$ cat src/rtl/input_fifo_buffer_pkg.sv
`default_nettype none
// ============================================================================
//  Module   : input_fifo_buffer_pkg
//  Purpose  : Shared defaults and helpers for the input FIFO buffer.
//             Holds the default vector geometry (lanes and lane width), the
//             occupancy-width helper, and the operation encoding used to
//             update the occupancy counter.
//  Revision : 1.0  initial release
// ============================================================================
package input_fifo_buffer_pkg;

    localparam int C_DEFAULT_N          = 8;
    localparam int C_DEFAULT_DATA_WIDTH = 32;

    // Per-cycle queue operation, formed as {write_accepted, read_accepted}.
    typedef enum logic [1:0] {
        OP_IDLE  = 2'b00,
        OP_READ  = 2'b01,
        OP_WRITE = 2'b10,
        OP_BOTH  = 2'b11
    } fifo_op_e;

    // Occupancy must represent 0..depth inclusive, hence one bit more than
    // the pointer width.
    function automatic int occ_width(input int depth);
        return $clog2(depth) + 1;
    endfunction

endpackage
`default_nettype wire

$ cat src/rtl/input_fifo_buffer_ram.sv
`default_nettype none
// ============================================================================
//  Module   : ram_dual_port
//  Purpose  : Simple dual-port RAM, port A write-only, port B read-only,
//             read latency of one clock. Contents are not reset.
//  Ports    : clk                         - clock, rising edge
//             a_we / a_addr / a_wdata     - write port
//             b_re / b_addr               - read request / address
//             b_rdata                     - registered read data
//  Revision : 1.0  initial release
// ============================================================================
module ram_dual_port #(
    parameter int WIDTH  = 33,
    parameter int DEPTH  = 4,
    parameter int ADDR_W = $clog2(DEPTH)
) (
    input  logic              clk,
    input  logic              a_we,
    input  logic [ADDR_W-1:0] a_addr,
    input  logic [WIDTH-1:0]  a_wdata,
    input  logic              b_re,
    input  logic [ADDR_W-1:0] b_addr,
    output logic [WIDTH-1:0]  b_rdata
);

    logic [WIDTH-1:0] mem_q [DEPTH];
    logic [WIDTH-1:0] b_rdata_q;

    // Read returns the pre-write contents on an address collision; the FIFO
    // never reads the slot it is writing, so this ordering is never observed.
    always_ff @(posedge clk) begin
        if (a_we) begin
            mem_q[a_addr] <= a_wdata;
        end
        if (b_re) begin
            b_rdata_q <= mem_q[b_addr];
        end
    end

    assign b_rdata = b_rdata_q;

endmodule
`default_nettype wire

$ cat src/rtl/input_fifo_buffer.sv
`default_nettype none
// ============================================================================
//  Module   : input_fifo_buffer
//  Purpose  : Synchronous FIFO of N-lane vectors plus an end-of-frame flag.
//             Registered read (valid_out one cycle after an accepted
//             dequeue), no write-to-read bypass, sticky overflow flag.
//  Ports    : clk, rst                    - clock / sync active-high reset
//             enqueue, eof_in, vector_in  - write side
//             dequeue                     - read request
//             valid_out, eof_out,
//             vector_out                  - read data, valid one cycle later
//             full, empty, almost_full,
//             occupancy                   - occupancy status
//             overflow                    - sticky: write attempted while full
//  Revision : 1.0  initial release
// ============================================================================
module input_fifo_buffer
    import input_fifo_buffer_pkg::*;
#(
    parameter int N          = C_DEFAULT_N,
    parameter int DATA_WIDTH = C_DEFAULT_DATA_WIDTH,
    parameter int IB_DEPTH   = 4,
    parameter int AF_THRESH  = IB_DEPTH - 1
) (
    input  logic                              clk,
    input  logic                              rst,
    input  logic                              enqueue,
    input  logic                              eof_in,
    input  logic [N*DATA_WIDTH-1:0]           vector_in,
    input  logic                              dequeue,
    output logic                              valid_out,
    output logic                              eof_out,
    output logic [N*DATA_WIDTH-1:0]           vector_out,
    output logic                              full,
    output logic                              empty,
    output logic                              almost_full,
    output logic [occ_width(IB_DEPTH)-1:0]    occupancy,
    output logic                              overflow
);

    localparam int C_PTR_W   = $clog2(IB_DEPTH);
    localparam int C_OCC_W   = occ_width(IB_DEPTH);
    localparam int C_ENTRY_W = N * DATA_WIDTH + 1;

    localparam logic [C_OCC_W-1:0] C_DEPTH_OCC = C_OCC_W'(IB_DEPTH);
    localparam logic [C_OCC_W-1:0] C_AF_OCC    = C_OCC_W'(AF_THRESH);

    logic [C_PTR_W-1:0] wr_ptr_q, wr_ptr_d;
    logic [C_PTR_W-1:0] rd_ptr_q, rd_ptr_d;
    logic [C_OCC_W-1:0] occupancy_q, occupancy_d;
    logic               valid_out_q, valid_out_d;
    logic               overflow_q, overflow_d;

    logic               w_full;
    logic               w_empty;
    logic               w_wr_en;
    logic               w_rd_en;
    fifo_op_e           w_op;
    logic [C_ENTRY_W-1:0] w_wr_entry;
    logic [C_ENTRY_W-1:0] w_rd_entry;

    // Status flags derive from the occupancy register, so they always agree
    // with the occupancy value presented in the same cycle.
    assign w_full  = (occupancy_q == C_DEPTH_OCC);
    assign w_empty = (occupancy_q == '0);

    // A full queue blocks writes even when a read frees a slot this cycle.
    assign w_wr_en = enqueue && !w_full  && !rst;
    assign w_rd_en = dequeue && !w_empty && !rst;
    assign w_op    = fifo_op_e'({w_wr_en, w_rd_en});

    // EOF occupies the LSB of each stored entry.
    assign w_wr_entry = {vector_in, eof_in};

    always_comb begin
        wr_ptr_d    = wr_ptr_q;
        rd_ptr_d    = rd_ptr_q;
        occupancy_d = occupancy_q;
        valid_out_d = w_rd_en;
        overflow_d  = overflow_q || (enqueue && w_full);

        // Power-of-two depth lets the pointers wrap by natural overflow.
        if (w_wr_en) begin
            wr_ptr_d = wr_ptr_q + C_PTR_W'(1);
        end
        if (w_rd_en) begin
            rd_ptr_d = rd_ptr_q + C_PTR_W'(1);
        end

        case (w_op)
            OP_WRITE: occupancy_d = occupancy_q + C_OCC_W'(1);
            OP_READ:  occupancy_d = occupancy_q - C_OCC_W'(1);
            default:  occupancy_d = occupancy_q;
        endcase
    end

    always_ff @(posedge clk) begin
        if (rst) begin
            wr_ptr_q    <= '0;
            rd_ptr_q    <= '0;
            occupancy_q <= '0;
            valid_out_q <= 1'b0;
            overflow_q  <= 1'b0;
        end else begin
            wr_ptr_q    <= wr_ptr_d;
            rd_ptr_q    <= rd_ptr_d;
            occupancy_q <= occupancy_d;
            valid_out_q <= valid_out_d;
            overflow_q  <= overflow_d;
        end
    end

    ram_dual_port #(
        .WIDTH  (C_ENTRY_W),
        .DEPTH  (IB_DEPTH),
        .ADDR_W (C_PTR_W)
    ) u_ram (
        .clk     (clk),
        .a_we    (w_wr_en),
        .a_addr  (wr_ptr_q),
        .a_wdata (w_wr_entry),
        .b_re    (w_rd_en),
        .b_addr  (rd_ptr_q),
        .b_rdata (w_rd_entry)
    );

    assign valid_out   = valid_out_q;
    assign vector_out  = w_rd_entry[C_ENTRY_W-1:1];
    assign eof_out     = w_rd_entry[0];
    assign full        = w_full;
    assign empty       = w_empty;
    assign almost_full = (occupancy_q >= C_AF_OCC);
    assign occupancy   = occupancy_q;
    assign overflow    = overflow_q;

endmodule
`default_nettype wire

$ cat config.mk
export PLATFORM = ihp-sg13g2
export DESIGN_NAME = input_fifo_buffer
export DESIGN_NICKNAME = d
export VERILOG_FILES = /design/src/rtl/input_fifo_buffer_pkg.sv /design/src/rtl/input_fifo_buffer_ram.sv /design/src/rtl/input_fifo_buffer.sv
export SDC_FILE = /design/constraint.sdc
export NUM_CORES = 1
export LEC_CHECK = 0
export BUFFER_PORTS_ARGS = -buffer_cell sg13g2_buf_2
export CAP_MARGIN = 20
export CORE_AREA = 20 20 598 601
export CTS_CLUSTER_SIZE = 5
export DETAILED_ROUTE_END_ITERATION = 7
export DIE_AREA = 0 0 618 621
export GPL_ROUTABILITY_DRIVEN = 1
export SYNTH_ARGS = -nofsm -noshare
export SYNTH_HDL_FRONTEND = slang
export SYNTH_SLANG_ARGS = --single-unit
export TNS_END_PERCENT = 50
$ cat constraint.sdc
create_clock -name clk -period 1.6 [get_ports clk]
set_clock_uncertainty 0.2 [all_clocks]
set_input_delay 0.08 -clock clk [delete_from_list [all_inputs] [get_ports clk]]
set_output_delay 0.08 -clock clk [all_outputs]
set_load 0.01 [all_outputs]
$ cat ihp-sg13g2_excerpts/config.mk
# Some lines of ihp-sg13g2/config.mk
# The design's config.mk overrides what is set with ?=.
export DONT_USE_CELLS += \
sg13g2_lgcp_1 \
sg13g2_sighold \
sg13g2_slgcp_1 \
sg13g2_dfrbp_2
export MIN_ROUTING_LAYER    ?= Metal2
export MAX_ROUTING_LAYER    ?= Metal5
$ cat ihp-sg13g2_excerpts/tech.lef
# Some lines of ihp-sg13g2/lef/sg13g2_tech.lef
LAYER Metal1
  TYPE ROUTING ;
  DIRECTION HORIZONTAL ;
  PITCH 0.42 ;
  WIDTH 0.16 ;
END Metal1
LAYER Metal2
  TYPE ROUTING ;
  DIRECTION VERTICAL ;
  PITCH 0.48 ;
  WIDTH 0.20 ;
END Metal2
LAYER Metal3
  TYPE ROUTING ;
  DIRECTION HORIZONTAL ;
  PITCH 0.42 ;
  WIDTH 0.20 ;
END Metal3
LAYER Metal4
  TYPE ROUTING ;
  DIRECTION VERTICAL ;
  PITCH 0.48 ;
  WIDTH 0.20 ;
END Metal4
LAYER Metal5
  TYPE ROUTING ;
  DIRECTION HORIZONTAL ;
  PITCH 0.42 ;
  WIDTH 0.20 ;
END Metal5
# Some lines of ihp-sg13g2/lef/sg13g2_stdcell.lef
SITE CoreSite
  CLASS CORE ;
  SIZE 0.48 BY 3.78 ;
END CoreSite
$ cat ihp-sg13g2_excerpts/setRC.tcl
# Some lines of ihp-sg13g2/setRC.tcl
# kohm/um and pF/um, for estimates until the routed wires are extracted.
set_layer_rc -layer Metal2 -resistance 2.53519E-03 -capacitance 1.69121E-04
set_layer_rc -layer Metal3 -resistance 1.54329E-03 -capacitance 1.82832E-04
set_layer_rc -layer Metal4 -resistance 6.31424E-04 -capacitance 1.66454E-04
set_layer_rc -layer Metal5 -resistance 6.84051E-04 -capacitance 8.57431E-05
set_wire_rc -signal -resistance 2.07259E-03 -capacitance 1.73072E-04
set_wire_rc -clock -resistance 2.48603E-03 -capacitance 1.44812E-04
$ cat ihp-sg13g2_excerpts/cells.lib
/* An excerpt, not the whole library; the values are those that the flow read. Cells: for some kinds
   of gate, the type with the most total area after synthesis. Some cells of the worst setup path
   after layout are included. Delay tables are given for some arcs of that path. Of an arc's
   conditions, only those that set its delay on the path are kept. Everything else is left out. */
/* ihp-sg13g2/lib/sg13g2_stdcell_typ_1p20V_25C.lib */
library (sg13g2_stdcell_typ_1p20V_25C) {
  delay_model : table_lookup;
  capacitive_load_unit (1,pf);
  leakage_power_unit : "1pW";
  time_unit : "1ns";
  voltage_unit : "1V";
  nom_temperature : 25;
  nom_voltage : 1.2;
  operating_conditions (sg13g2_stdcell_typ_1p20V_25C) {
    process : 1;
    temperature : 25;
    voltage : 1.2;
  }
  lu_table_template (TIMING_DELAY_7x7ds1) {
    variable_1 : input_net_transition;
    variable_2 : total_output_net_capacitance;
  }
  cell (sg13g2_a21oi_1) {
    area : 9.072;
    cell_leakage_power : 114.477;
    pin (Y) {
      direction : "output";
      function : "!((A1*A2)+B1)";
      max_capacitance : 0.3;
    }
    pin (A1) {
      direction : "input";
      capacitance : 0.00301392;
    }
    pin (A2) {
      direction : "input";
      capacitance : 0.00304949;
    }
    pin (B1) {
      direction : "input";
      capacitance : 0.00287829;
    }
  }
  cell (sg13g2_buf_16) {
    area : 45.36;
    cell_leakage_power : 1385.39;
    pin (X) {
      direction : "output";
      function : "A";
      max_capacitance : 4.8;
      timing () {
        related_pin : "A";
        timing_sense : positive_unate;
        timing_type : combinational;
        cell_rise (TIMING_DELAY_7x7ds1) {
          index_1 ("0.0186, 0.0966, 0.174, 0.3294, 0.6408, 1.263, 2.5074");
          index_2 ("0.001, 0.3744, 0.624, 1.0368, 1.728, 2.88, 4.8");
          values ( \
            "0.0559696, 0.129942, 0.174003, 0.246122, 0.366899, 0.567565, 0.901839", \
            "0.09361, 0.168776, 0.212744, 0.284899, 0.405533, 0.606663, 0.940961", \
            "0.118026, 0.195208, 0.238981, 0.311206, 0.431669, 0.632459, 0.966917", \
            "0.153532, 0.234971, 0.278392, 0.350112, 0.470125, 0.670778, 1.00496", \
            "0.20233, 0.294003, 0.336776, 0.408536, 0.527923, 0.72739, 1.06152", \
            "0.267844, 0.375442, 0.419163, 0.490642, 0.60992, 0.808407, 1.14129", \
            "0.357741, 0.487835, 0.534002, 0.609052, 0.728364, 0.926306, 1.25873" \
          );
        }
      }
    }
    pin (A) {
      direction : "input";
      capacitance : 0.0170499;
    }
  }
  cell (sg13g2_dfrbpq_1) {
    area : 48.9888;
    cell_leakage_power : 510.516;
    pin (Q) {
      direction : "output";
      function : "IQ";
      max_capacitance : 0.3;
    }
    pin (CLK) {
      direction : "input";
      capacitance : 0.00276968;
    }
    pin (D) {
      direction : "input";
      capacitance : 0.00141962;
    }
    pin (RESET_B) {
      direction : "input";
      capacitance : 0.00508666;
    }
    ff (IQ,IQN) {
      clear : "RESET_B'";
      clocked_on : "CLK";
      next_state : "D";
    }
  }
  cell (sg13g2_mux2_1) {
    area : 18.144;
    cell_leakage_power : 246.339;
    pin (X) {
      direction : "output";
      function : "(!S*A0)+(S*A1)";
      max_capacitance : 0.3;
      timing () {
        related_pin : "S";
        timing_sense : negative_unate;
        timing_type : combinational;
        when : "(A0 * !A1)";
        cell_fall (TIMING_DELAY_7x7ds1) {
          index_1 ("0.0186, 0.0966, 0.174, 0.3294, 0.6408, 1.263, 2.5074");
          index_2 ("0.001, 0.0234, 0.039, 0.0648, 0.108, 0.18, 0.3");
          values ( \
            "0.138607, 0.204684, 0.240811, 0.299048, 0.395457, 0.555442, 0.821987", \
            "0.171992, 0.237997, 0.274246, 0.332492, 0.428918, 0.58914, 0.855724", \
            "0.193266, 0.259153, 0.295551, 0.353757, 0.450214, 0.610351, 0.876965", \
            "0.223782, 0.289763, 0.326061, 0.384371, 0.480781, 0.640974, 0.90745", \
            "0.268417, 0.334422, 0.370815, 0.429111, 0.525507, 0.685743, 0.952196", \
            "0.330238, 0.396961, 0.433315, 0.491585, 0.588106, 0.748273, 1.01484", \
            "0.412935, 0.481315, 0.517845, 0.576458, 0.672935, 0.833431, 1.0999" \
          );
        }
      }
    }
    pin (A0) {
      direction : "input";
      capacitance : 0.00278055;
    }
    pin (A1) {
      direction : "input";
      capacitance : 0.00288461;
    }
    pin (S) {
      direction : "input";
      capacitance : 0.00505031;
    }
  }
}
Word-level counts from Yosys, hierarchy flattened
Memory sizes are Yosys's and may differ from the RTL's. A register that Yosys moved wholly into a read port is not among the register bits.
Cells that the tools add are included.

storage, ports and cells
  flip-flop bits (word level) = 9
  RAM bits = 1028
  output and inout port bits = 265
  memories = 1

memory list
  memory       depth  width  rd ports  clocked after Yosys merged registers in  wr ports  line                         text
  u_ram.mem_q  4      257    1         1                                        1         input_fifo_buffer_ram.sv:26  logic [WIDTH-1:0] mem_q [DEPTH];

operators by class
  $add $sub $neg = 4
  $lt $le $gt $ge = 1
  equal/unequal tests = 3
  mux-type cells = 3
  reduce and logical (&&, ||, !) cells = 11

operators with widths
  cell                                                 count
  one-hot mux 3 bit (2 select lines)                   1
  logical AND 1 bit                                    5
  adder 2 x 1 -> 2 bit, second input constant          2
  adder 3 x 1 -> 3 bit, second input constant          1
  equality test 3 bit, second input constant           1
  >= comparator 3 x 2 -> 1 bit, second input constant  1
  zero test 1 bit                                      3
  zero test 3 bit                                      1
  subtractor 3 x 1 -> 3 bit, second input constant     1
  equality test 2 x 1 -> 1 bit, second input constant  1
  equality test 2 bit, second input constant           1
  2-to-1 mux 1 bit                                     2
  nonzero test 2 bit                                   1
  logical OR 1 bit                                     1

Logic depth before layout (Yosys ltp)
  word-level depth = 6
  depth in mapped cells = 8
  depth with buffers taken out = 4

Hierarchy
From an unflattened synthesis, not the netlist that was laid out.

unflattened totals
  cell total of the unflattened synthesis = 3942
  area total of the unflattened synthesis = 104735.6 um2

modules (own cells, without submodules)
  module             instances  cells an instance  area an instance (um2)  seq. area each (um2)
  ram_dual_port      1          3876               103679.6                62950.6
  input_fifo_buffer  1          66                 1056.0                  440.9

Worst setup path before layout
No wires, ideal clock.

  path type = register to register
  from = register occupancy_q[2], in the netlist occupancy[2]
  to = memory u_ram.mem_q[0][100] in the netlist's numbering
  setup time = 0.122 ns
  data arrival time = 1.082 ns
  data required time = 1.278 ns
  slack = 0.197 ns
  stages on the path, launching flop included = 9
  clock period less this slack = 1.403 ns
  cells stage by stage = dfrbpq_1 buf_16 nand2b_2 o21ai_1 or4_2 buf_16 buf_16 buf_16 mux2_1

between the ends
  word-level cells in the longest chain between the ends = 6

RTL lines
  element                                 line                         text
  start, declared                         input_fifo_buffer.sv:50      logic [C_OCC_W-1:0] occupancy_q, occupancy_d;
  start signal, assigned                  input_fifo_buffer.sv:107     occupancy_q <= occupancy_d;
  equality test 3 bit                     input_fifo_buffer.sv:64      assign w_full = (occupancy_q == C_DEPTH_OCC);
  zero test 1 bit                         input_fifo_buffer.sv:68      assign w_wr_en = enqueue && !w_full && !rst;
  logical AND 1 bit (2 in a row)          input_fifo_buffer.sv:68
  2-to-1 mux 1 bit                        input_fifo_buffer_ram.sv:32  if (a_we) begin
  2-to-1 mux 1 bit (not written as such)  input_fifo_buffer_ram.sv:33  mem_q[a_addr] <= a_wdata;
  end, declared                           input_fifo_buffer_ram.sv:26

Every way passes these cells.

Final worst setup path
  from = register occupancy_q[0], in the netlist occupancy[0]
  to = memory u_ram.mem_q[2][50] in the netlist's numbering

Same word-level chain as after synthesis.

Cells and area after synthesis, for the excerpt's cell types
instances and area
  cell type         count  total area (um2)
  dfrbpq_1          1294   63391.5
  mux2_1            1286   23333.2
  buf_16            83     3764.9
  a21oi_1           5      45.4
  other types (28)  436    12428.6
  all cells         3104   102963.6

Slew, load and delay along the final worst setup path
Extracted parasitics: loads include the wires, and delays are computed at the effective capacitance, not at the whole load.

launch
  path type = register to register
  launch clock arrival = 0.4416 ns

arcs
  cell type  pins      transitions   input wire delay (ns)  input slew (ns)  fanout  load (pF)  arc delay (ns)
  dfrbpq_2   CLK to Q  rise to rise  0.0000                 0.0216           3       0.0111     0.1847
  nand2b_2   A_N to Y  rise to rise  0.0001                 0.0366           2       0.0098     0.0901
  o21ai_1    A2 to Y   rise to fall  0.0001                 0.0374           2       0.0082     0.0759
  buf_1      A to X    fall to fall  0.0001                 0.0704           1       0.0080     0.0918
  nor4_2     D to Y    fall to rise  0.0001                 0.0348           2       0.0077     0.1079
  buf_2      A to X    rise to rise  0.0001                 0.1265           2       0.0302     0.1482
  buf_2      A to X    rise to rise  0.0005                 0.0730           3       0.0373     0.1380
  buf_16     A to X    rise to rise  0.0006                 0.0855           8       0.0972     0.1062
  buf_2      A to X    rise to rise  0.0019                 0.0391           6       0.0438     0.1313
  mux2_1     S to X    rise to fall  0.0008                 0.0979           1       0.0040     0.1813

at the end point
  data arrival time = 1.7016 ns
  data required time = 1.7186 ns
  slack = 0.0171 ns

==> results.md <==
* Outcome: finished, violations left
* Failing checks: fanout limit
* Die X at 618 um
* Yosys warns at 1
* Nets@finish at around 6300
* Post-Syn Area per Cell at between 30 and 40 um^2
* Die height at a little over 600 um
* Minimum clock period at around 1600 ps
* R2R depth at 9
* Sw Share at 17.7%
* Comb power frac at between 10% and 20%
* First-pass GRT wire length at 302 mm
* Root Driver: buf_16
* Cell seen most often among critical-path stages: buf_2
* Synth Cell Area at 103000 um^2
* Flop pwr share at between 50% and 60%
* Top-area cell type share of the netlist area at slightly above 60%
* Util after Layout at between 40% and 50%
* Port buffer count at 525
* DR iter-0 viols at approximately 1100
* Worst reg2reg path endpoint: u_ram.mem_q[2][50]$_DFFE_PP_
* Synth area leader: dfrbpq_1
* Max_cap viols at 0
* GRT Overall Usage at under 10%
* Clk slew on worst S/H paths at 20 ps
* Antenna violations before repair at 4
* Tot Pwr at between 100 and 150 mW
* Critical Path End: u_ram.mem_q[2][50]$_DFFE_PP_
* R2R setup slack at approximately 17 ps
* Hold Vio Cnt, Final at 0
* Setup TNS at 0 ps
* Worst Tran Pin Value at approximately 230 ps
* #FFs+latches synth at between 1000 and 1500
* R2R Path Start: occupancy[0]$_SDFFE_PP0P_
* Final setup viols at 0
* Grt total ovfl at 0
* Most frequent cells in the layout: tiehi (1294), dfrbpq_1 (1292), mux2_1 (1286)
* Leak Pwr at 13200 nW
* Slowest cell on crit path: dfrbpq_2
* Sequential share of the synthesized area at 61.6%
* Initial Util at 31.0%
* RSZ-0062 raised after global routing: yes
* Commonest non-fill, non-tap cell in the layout: tiehi
* Max-slew violations at 0
* Min-delay worst type: flip-flop to flip-flop
* Vias in the first global route at roughly 38000
* PD cells at between 800 and 900 nW/um^2
* # IOs at 526
* Part of the cycle the worst path needs at 98.9%
* Place WS at -302 ps
* Clk Latency, worst-skew pair at roughly 460 ps
* Relative slew slack at 90.7%
* DRC viols at 0
* Final worst setup slack at 17.1 ps
* Share of cells above drive strength 1 at 20.3%
* Internal power at about 96 mW
* Buffers and inverters on the worst path at 5
* Core Footprint at 332000 um^2
* Die Area at between 300000 and 400000 um^2
* Clock power share at between 30% and 40%
* CP Launch Point: occupancy[0]$_SDFFE_PP0P_
* Delay-heaviest family, CP: buffers and inverters
* CTS sink count at roughly 1300
* Max Root-Sink Buffers at 4
* Max VDD drop at 27.4 mV
* Area Overhead vs Synth at 39.5%
* Crit Path Max Fanout at 8
* RePlAce Congestion at about 0.51
* Tap Count at 0
* Via count at approximately 33000
* Vias/cell at about 5.4
* Worst-path cell chain: nand2b_2, o21ai_1, buf_1, nor4_2, buf_2, buf_2, buf_16, buf_2, mux2_1
* FMAX at roughly 630 MHz
* Crit path kind: flip-flop to flip-flop
* Synth cell types at 32
* Required @ worst endpoint at 1720 ps
* Largest net degree at the start of global routing at 17
* Final antenna-violating net count at 0
* Critical path's largest stage delay at 180 ps
* Leading post-synthesis cells by cell area: dfrbpq_1 (62%), mux2_1 (23%), mux4_1 (9.5%), buf_16 (3.7%), buf_8 (1.3%)
* Routed Wire Length at 205 mm
* WP depth at 9
* Inserted Clock Buffers at 340
* Switching Power at about 21 mW
* Worst setup SP type: flip-flop
* # H-tree levels at 6
* 1st-pass router iterations at 4
* Detailed placer's ending HPWL at roughly 150 mm
* Mapped Cells at 3104
* Max-fanout violation count at 1
* CP arrival at approximately 1700 ps
* CTS tree: built
* FP Rows at between 150 and 200
* Critical Path End Type: flip-flop
* Wirelength per Cell at between 30 and 40 um
[worst min path at each step]
stage | start | cells after the start | endpoint | slack [ps]
after global routing | enqueue | 5 | overflow$_SDFF_PP0_ | 60
final | u_ram.mem_q[3][101]$_DFFE_PP_ | 1 | u_ram.mem_q[3][101]$_DFFE_PP_ | 110
after floorplan | vector_in[225] | 1 | u_ram.mem_q[1][226]$_DFFE_PP_ | 9
after global placement | vector_in[171] | 2 | u_ram.mem_q[1][172]$_DFFE_PP_ | 100
after detailed placement | vector_in[103] | 2 | u_ram.mem_q[0][104]$_DFFE_PP_ | 100
after CTS | enqueue | 5 | overflow$_SDFF_PP0_ | 80
[registers in the layout, summed over array words and instances (netlist names)]
register / count
valid_out: 1
u_ram.mem_q: 1028
occupancy: 3
wr_ptr_q: 2
rd_ptr_q: 2
overflow: 1
u_ram.b_rdata: 257
[cell type report]
| type | instances | area, um^2 |
|---|---|---|
| diodes | 1 | 5.44 |
| clock buffers | 349 | 15800 |
| clock inverters | 1 | 5.44 |
| fillers | 18200 | 188000 |
| inverters | 3 | 16.3 |
| multi-input cells | 1586 | 33600 |
| flip-flops and latches | 1294 | 63400 |
| tie cells | 1294 | 9390 |
| repair buffers | 1486 | 21400 |
[kinds of logic after synthesis]
kind of cell	share of synthesized area, %
other cells	0.00705
buf+inv	5.80
simple gates	0.275
flops	61.6
mux	32.2
xor+xnor	0.0423
compound gates	0.132
[stage by stage]
| step | hold slack, ps | instance area [um^2] | std cells |
|---|---|---|---|
| floorplan | 9.10 | 112000 | 4397 |
| CTS | 81.2 | 143000 | 5996 |
| finish | 112 | 144000 | 6014 |
| detailed placement | 99.0 | 118000 | 5116 |
| global placement | 98.3 | 118000 | 5109 |
| global route | 57.9 | 144000 | 6014 |
[cell usage after synthesis (all sizes together)]
cell type and instances:
dfrbpq 1294, mux2 1286, mux4 257, buf 220, a21oi 6, nor2 6, o21ai 4, inv 3
nand2 3, nand2b 3, nand3b 3, nor2b 3, a21o 2, nor3 2, nor4 2, xnor2 2
a221oi 1, and2 1, and4 1, nand3 1, or3 1, or4 1, tiehi 1, xor2 1
[routing by layer]
layer   global-route usage, %  routed length, um  vias up
Metal1                      -                  -    17500
Metal2                   16.4             113000    14900
Metal3                   11.1              90700      146
Metal4                 0.0275               1130        6
Metal5                      0                 49        -
[power by group through the flow]
stage                     logic (mW)  clock network (mW)  registers, mW
after floorplan                 7.44                   0           59.0
after global placement          12.5                   0           59.4
after detailed placement        12.6                   0           59.6
after CTS                       13.6                44.5           59.4
after global routing            14.7                46.0           60.1
final                           13.6                44.2           59.3
[timing repair]
action | CTS | global route
pin swaps | 4 | 6
setup buffers | 10 | 17
hold buffers | 521 | 0
hold endpoints to repair | 1074 | 0
endpoints found under the setup margin | 284 | 471
gates resized for setup | 51 | 85
No activity file was read; power rests on OpenSTA's default activity.
